--- src/rtl/e203_flush_pkg.sv ---
// rtl/e203_flush_pkg.sv - shared types for the EXU flush arbiter
package e203_flush_pkg;

    localparam int FL_PC_SIZE = 32;

    typedef enum logic [1:0] {
        FL_IDLE,
        FL_REQ,
        FL_DRAIN
    } fl_state_e;

    typedef struct packed {
        logic [FL_PC_SIZE-1:0] op1;
        logic [FL_PC_SIZE-1:0] op2;
        logic [FL_PC_SIZE-1:0] pc;
    } flush_tgt_t;

    localparam logic SRC_EXCP = 1'b1;

endpackage

--- src/rtl/e203_flush_drain_cnt.sv ---
// rtl/e203_flush_drain_cnt.sv - loadable down-counter with zero flag
module e203_flush_drain_cnt #(
    parameter int W = 1
) (
    input  logic         clk,
    input  logic         rst,
    input  logic         load,
    input  logic [W-1:0] load_val,
    input  logic         dec,
    output logic         zero
);

    logic [W-1:0] cnt_q;

    always_ff @(posedge clk) begin
        if (rst) begin
            cnt_q <= '0;
        end else if (load) begin
            cnt_q <= load_val;
        end else if (dec && (cnt_q != '0)) begin
            cnt_q <= cnt_q - W'(1);
        end
    end

    assign zero = (cnt_q == '0);

endmodule

--- src/rtl/e203_exu_flush_arb.sv ---
// rtl/e203_exu_flush_arb.sv - EXCP/BRCH flush arbiter into the IFU flush port
module e203_exu_flush_arb
    import e203_flush_pkg::*;
#(
    parameter int PC_SIZE   = FL_PC_SIZE,
    parameter int DRAIN_CYC = 2,
    parameter int CNT_W     = 16
) (
    input  logic               clk,
    input  logic               rst,
    input  logic               excp_flush_req,
    input  logic [PC_SIZE-1:0] excp_flush_add_op1,
    input  logic [PC_SIZE-1:0] excp_flush_add_op2,
    input  logic [PC_SIZE-1:0] excp_flush_pc,
    output logic               excp_flush_ack,
    input  logic               brch_flush_req,
    input  logic [PC_SIZE-1:0] brch_flush_add_op1,
    input  logic [PC_SIZE-1:0] brch_flush_add_op2,
    input  logic [PC_SIZE-1:0] brch_flush_pc,
    output logic               brch_flush_ack,
    output logic               pipe_flush_req,
    output logic [PC_SIZE-1:0] pipe_flush_add_op1,
    output logic [PC_SIZE-1:0] pipe_flush_add_op2,
    output logic [PC_SIZE-1:0] pipe_flush_pc,
    input  logic               pipe_flush_ack,
    output logic               flush_src,
    output logic               flush_busy,
    output logic [CNT_W-1:0]   flush_cnt
);

    localparam int DW           = (DRAIN_CYC > 2) ? $clog2(DRAIN_CYC) : 1;
    localparam int DRAIN_LOAD_I = (DRAIN_CYC > 0) ? DRAIN_CYC - 1 : 0;
    localparam logic [DW-1:0] DRAIN_LOAD = DW'(DRAIN_LOAD_I);

    fl_state_e        state_q;
    fl_state_e        state_d;
    flush_tgt_t       tgt_q;
    logic             src_q;
    logic [CNT_W-1:0] cnt_q;
    logic             cap_excp;
    logic             cap_brch;
    logic             accept;
    logic             drain_zero;

    // pipe_flush_ack only counts while a request is actually on the port
    assign accept = (state_q == FL_REQ) && pipe_flush_ack;

    e203_flush_drain_cnt #(
        .W (DW)
    ) u_drain_cnt (
        .clk      (clk),
        .rst      (rst),
        .load     (accept && (DRAIN_CYC != 0)),
        .load_val (DRAIN_LOAD),
        .dec      (state_q == FL_DRAIN),
        .zero     (drain_zero)
    );

    always_comb begin
        state_d  = state_q;
        cap_excp = 1'b0;
        cap_brch = 1'b0;
        case (state_q)
            FL_IDLE: begin
                if (excp_flush_req) begin
                    cap_excp = 1'b1;
                    state_d  = FL_REQ;
                end else if (brch_flush_req) begin
                    cap_brch = 1'b1;
                    state_d  = FL_REQ;
                end
            end
            FL_REQ: begin
                // grant is locked here: no re-arbitration until the IFU acks
                if (pipe_flush_ack) begin
                    state_d = (DRAIN_CYC == 0) ? FL_IDLE : FL_DRAIN;
                end
            end
            FL_DRAIN: begin
                if (drain_zero) begin
                    state_d = FL_IDLE;
                end
            end
            default: state_d = FL_IDLE;
        endcase
    end

    always_ff @(posedge clk) begin
        if (rst) begin
            state_q <= FL_IDLE;
            tgt_q   <= '0;
            src_q   <= 1'b0;
            cnt_q   <= '0;
        end else begin
            state_q <= state_d;
            if (cap_excp) begin
                tgt_q.op1 <= excp_flush_add_op1;
                tgt_q.op2 <= excp_flush_add_op2;
                tgt_q.pc  <= excp_flush_pc;
                src_q     <= SRC_EXCP;
            end else if (cap_brch) begin
                tgt_q.op1 <= brch_flush_add_op1;
                tgt_q.op2 <= brch_flush_add_op2;
                tgt_q.pc  <= brch_flush_pc;
                src_q     <= ~SRC_EXCP;
            end
            if (accept && (cnt_q != '1)) begin
                cnt_q <= cnt_q + CNT_W'(1);
            end
        end
    end

    assign excp_flush_ack     = accept && (src_q == SRC_EXCP);
    assign brch_flush_ack     = accept && (src_q != SRC_EXCP);
    assign pipe_flush_req     = (state_q == FL_REQ);
    assign pipe_flush_add_op1 = tgt_q.op1;
    assign pipe_flush_add_op2 = tgt_q.op2;
    assign pipe_flush_pc      = tgt_q.pc;
    assign flush_src          = src_q;
    assign flush_busy         = (state_q != FL_IDLE);
    assign flush_cnt          = cnt_q;

endmodule
--- config.mk ---
export PLATFORM = ihp-sg13g2
export DESIGN_NAME = e203_exu_flush_arb
export DESIGN_NICKNAME = d
export VERILOG_FILES = /design/src/rtl/e203_flush_pkg.sv /design/src/rtl/e203_flush_drain_cnt.sv /design/src/rtl/e203_exu_flush_arb.sv
export SDC_FILE = /design/constraint.sdc
export NUM_CORES = 1
export LEC_CHECK = 0
export ABC_AREA = 1
export BUFFER_PORTS_ARGS = -buffer_cell sg13g2_buf_2
export CELL_PAD_IN_SITES_DETAIL_PLACEMENT = 1
export CELL_PAD_IN_SITES_GLOBAL_PLACEMENT = 1
export CORE_MARGIN = 17
export CORE_UTILIZATION = 33
export DETAILED_ROUTE_END_ITERATION = 8
export PLACE_DENSITY = 0.86
export SLEW_MARGIN = 20
export SYNTH_ARGS = -nofsm -noshare
export SYNTH_HDL_FRONTEND = slang
export SYNTH_SLANG_ARGS = --single-unit
--- constraint.sdc ---
create_clock -name clk -period 1.35 [get_ports clk]
set_input_delay 0.3375 -clock clk [delete_from_list [all_inputs] [get_ports clk]]
set_output_delay 0.3375 -clock clk [all_outputs]
set_load 0.005 [all_outputs]
Yosys cells after proc, flatten, opt, wreduce, memory -nomap -nowiden
Cells that the tools add are included.
{"block": "classes", "n_bitwise": 1, "muxes": 16, "addsub": 2, "reduce_logical": 10, "n_eq_ne": 6}
{"cell": "96-bit 2-to-1 mux", "n": 2}
{"cell": "16-bit by 1-bit adder with 16-bit output (second input constant)", "n": 1}
{"cell": "16-bit != test (second input constant)", "n": 1}
{"cell": "1-bit 2-to-1 mux", "n": 9}
{"cell": "2-bit 2-to-1 mux", "n": 4}
{"cell": "2-bit case mux with 3 select lines", "n": 1}
{"cell": "2-bit nonzero test", "n": 3}
{"cell": "1-bit logical AND", "n": 5}
{"cell": "3-bit != test (second input constant)", "n": 1}
{"cell": "3-bit AND reduction", "n": 1}
{"cell": "2-bit by 1-bit equality test with 1-bit output (second input constant)", "n": 1}
{"cell": "2-bit equality test (second input constant)", "n": 1}
{"cell": "2-bit logical NOT", "n": 1}
{"cell": "2-bit by 1-bit != test with 1-bit output (second input constant)", "n": 1}
{"cell": "2-bit != test (second input constant)", "n": 1}
{"cell": "1-bit NOT", "n": 1}
{"cell": "1-bit subtractor (second input constant)", "n": 1}
{"block": "word_totals", "wordCells": 42, "out_inout_bits": 117, "ff_bits": 116, "in_bits": 197}

Longest topological paths before layout
{"block": "depth", "ltp_word": 5, "ltp_mapped": 12, "depth_no_buf": 11}

Cells and area by module
Synthesis repeated with hierarchy kept, for this count alone.
{"block": "hier_totals", "hier_cells": 772, "area_unflattened_um2": 11349.1}
{"mod": "e203_exu_flush_arb", "n_inst": 1, "cells_per_inst": 762, "area_per_inst_um2": 11231.1, "seq_area_each_um2": 5633.7}
{"mod": "e203_flush_drain_cnt", "n_inst": 1, "cells_per_inst": 10, "area_per_inst_um2": 117.9, "seq_area_each_um2": 49.0}

Worst setup path after synthesis
Ideal clock, no wire load.
{"block": "synth_timing", "path_type": "reg2reg", "start": "register cnt_q[1], in the netlist flush_cnt[1]", "end": "register cnt_q[0], in the netlist flush_cnt[0]", "arrival_ps": 1335, "period_less_slack_ps": 1459, "stages_incl_launch_ff": 13, "n_path_buf": 2, "path_slack_ps": -109, "setup_time_ps": 124, "required_ps": 1226, "cell_sequence": "dfrbpq_1 > nand2_2 > nor3_2 > nand4_1 > nor3_2 > nand3_1 > nor3_2 > nand3_1 > buf_4 > buf_8 > nand2_1 > nand2_1 > a21oi_1"}
{"block": "synth_between", "elab_chain_cells": 2}
{"element": "from (decl)", "line_no": "e203_exu_flush_arb.sv:39", "source": "logic [CNT_W-1:0] cnt_q;"}
{"element": "from (signal assigned)", "line_no": "e203_exu_flush_arb.sv:108", "source": "cnt_q <= cnt_q + CNT_W'(1);"}
{"element": "16-bit != test", "line_no": "e203_exu_flush_arb.sv:107", "source": "if (accept && (cnt_q != '1)) begin"}
{"element": "1-bit logical AND", "line_no": "e203_exu_flush_arb.sv:107"}
No other way between the ends.
A chain may end at the register's enable or synchronous reset.

Final worst setup path
Same ends and word-level chain as after synthesis.

==> metrics <==
CTS H-tree depth 5; failing checks fanout limit, setup timing; starting density of the core 0.337; PwrDens 666 nW/um^2; Die Wd 219 um; Tap Cells 0; site row count 48; worst hold stages 3; first-pass GRT wire length 55.0 mm; detailed-router iteration count before antenna repair 4; clock latency on the worst-skew pair 0.36 ns; WL final 37.0 mm; nets@finish 1519; Antenna Cells 0; Reg area 5690 um^2; Die Area 47700 um^2; Worst Path Max Fanout 8; Worst Setup SP flush_cnt[1]; Final Hold Fails 0; via count 6786; max-fanout violation count 1; clk slew on worst S/H paths 0.02 ns; kind of critical path reg2reg; share of layout cells above drive strength 1 0.339; HPWL after detailed placement 30.2 mm; critical path data arrival time 1.76 ns; CTS tree built; Synth top area share 0.506; Worst-Margin Slew 0.190 ns; # hold bufs at CTS 0; Post-Syn Area 11200 um^2; setup violators final 16; largest net degree at the start of global routing 17; cts bufs inserted 49; Startpoint Class flip-flop; Slew headroom 0.924; via/cell ratio 5.09; most used cell, CP nor3_2; Final ANT Viol Nets 0; Fmax 0.657 GHz; post-layout util 0.527; max-slew violation count 0; CP required 1.59 ns; syn avg cell area 14.7 um^2; hold_sp pipe_flush_ack; hold endpoint state_q[0]; top_reg_cell synth dfrbpq_1; gpl congestion 0.607; Critical R2R Capture flush_cnt[0]; number of global-route vias before repair 7498; Crit path max-delay family simple AND/OR/NAND/NOR gates; worst-path cell chain nand2_2 -> nor3_2 -> nand4_1 -> nor3_2 -> nand3_1 -> nor3_2 -> nand3_1 -> buf_4 -> nand2_2 -> buf_1 -> a21oi_1; max-cap violation count 0; yosys warns 1; reg2reg path depth 11; outcome finished with violations; core area 33400 um^2; Root Driver buf_8; main area contributors after synthesis dfrbpq_1, nand2b_1, a21oi_1, nand3_1, nand2_1; CP Capture Type flip-flop; synthesis-to-layout area growth 56.3%; skew final 0.00416 ns; unrepaired setup endpoints after global routing true; setup TNS -2.48 ns; Ports 314; Iteration-0 DRC Markers 231; Longest Clk Path Bufs 3; Reg-to-Reg Start flush_cnt[1]; post-synthesis register bit count 116; slowest CP cell dfrbpq_2; WP buf/inv 2; Distinct cells, synth 20; post-synth top area cell dfrbpq_1; grt ovf 0; synthesized instance count 765; post-route setup slack -0.171 ns; CTS Sinks 116; port bufs 313; Seq/Total Area, Yosys 0.506; multi-input logic area 5070 um^2; number of fill cells in the layout 2438; die height 219 um; reg-to-reg slack, setup -0.17 ns; peak supply drop 0.00789 V; WL/cell 27.8 um; Max stage delay on crit path 0.19 ns; leakage 970 nW; final worst path period need 1.52 ns; period utilization 1.13; most frequent cell after synthesis nand2b_1; drt drc 0; worst hold path type in2reg; antenna violations before repair 0; GRT Util Overall 0.101; synth cell count leaders nand2b_1, nand2_1, dfrbpq_1, a21oi_1, nand3_1
==> cells in the final DEF (no fill, tap or decap), drive strengths merged <==
cell type	Yosys	routed
a21oi	113	113
nand4	1	1
nor2	17	17
nand2	123	123
nand3	107	107
nand2b	189	189
nor3	7	7
a221oi	2	2
o21ai	1	1
nor2b	4	4
inv	21	33
xnor2	5	5
dfrbpq	116	116
buf	57	497
and2	1	1
tiehi	1	116
==> repair_timing <==
action	CTS	global route
endpoints found under the setup margin	97	87
setup buffers	8	2
pin swaps	3	6
gates resized for setup	35	22
==> metal layers <==
metal / wire length [um] / global-route usage / up-vias
Metal1: - / - / 3619
Metal2: 20600 / 0.257 / 3075
Metal3: 15800 / 0.158 / 90
Metal4: 535 / 0.000736 / 2
Metal5: 1 / 0 / -
==> flip-flops by register name (all words and copies together) (netlist names) <==
register,cells
flush_cnt,16
flush_src,1
pipe_flush_add_op1,32
pipe_flush_add_op2,32
pipe_flush_pc,32
state_q,2
u_drain_cnt.cnt_q,1
==> cell type report <==
class | instances | area share
Clock inverter | 12 | 0.00372
Tie cell | 116 | 0.0479
Timing Repair Buffer | 448 | 0.243
Inverter | 21 | 0.00723
Clock buffer | 49 | 0.0856
Multi-Input combinational cell | 570 | 0.288
Sequential cell | 116 | 0.324
==> cell families (layout without fill, tap and decap cells) <==
kind of cell	count (synthesis)	after routing	share of synthesized area
other cells	1	116	0.000646
flops	116	116	0.506
xor+xnor	5	5	0.00646
buf+inv	78	530	0.0491
simple gates	449	449	0.343
compound gates	116	116	0.0946
==> metrics by stage <==
step                      setup WS (ns)  total power (W)  cells  hold slack (ns)  instance area [um^2]
after global routing             -0.320           0.0121   1332            0.190                 17600
after CTS                        -0.181           0.0117   1331            0.170                 17500
after floorplan                 -0.0867          0.00583    880            0.287                 12100
after detailed placement         -0.323          0.00673   1262            0.297                 15700
after global placement          -0.0159          0.00666   1259            0.289                 15700
final                            -0.171           0.0117   1332            0.208                 17600
==> how the worst max path moves through the flow <==
stage,endpoint,slack (ns),cells after the start
6_report,flush_cnt[0],-0.17,11
5_1_grt,flush_cnt[11],-0.32,11
4_1_cts,flush_cnt[0],-0.18,11
3_5_place_dp,pipe_flush_add_op1[27],-0.32,10
3_3_place_gp,pipe_flush_add_op1[12],-0.02,10
2_1_floorplan,flush_cnt[0],-0.09,12
==> where the power goes <==
group          switching (W)  internal, W  total [W]
registers           0.000110      0.00505    0.00516
clock network        0.00141      0.00353    0.00495
logic               0.000797     0.000796    0.00159
==> worst reg2reg max path, stage delays in order (launching register included) <==
cell      delay [ns]
dfrbpq_2        0.19
nand2_2         0.07
nor3_2          0.10
nand4_1         0.17
nor3_2          0.14
nand3_1         0.15
nor3_2          0.11
nand3_1         0.09
buf_4           0.12
nand2_2         0.11
buf_1           0.10
a21oi_1         0.05
(Power assumes the default switching activity.)
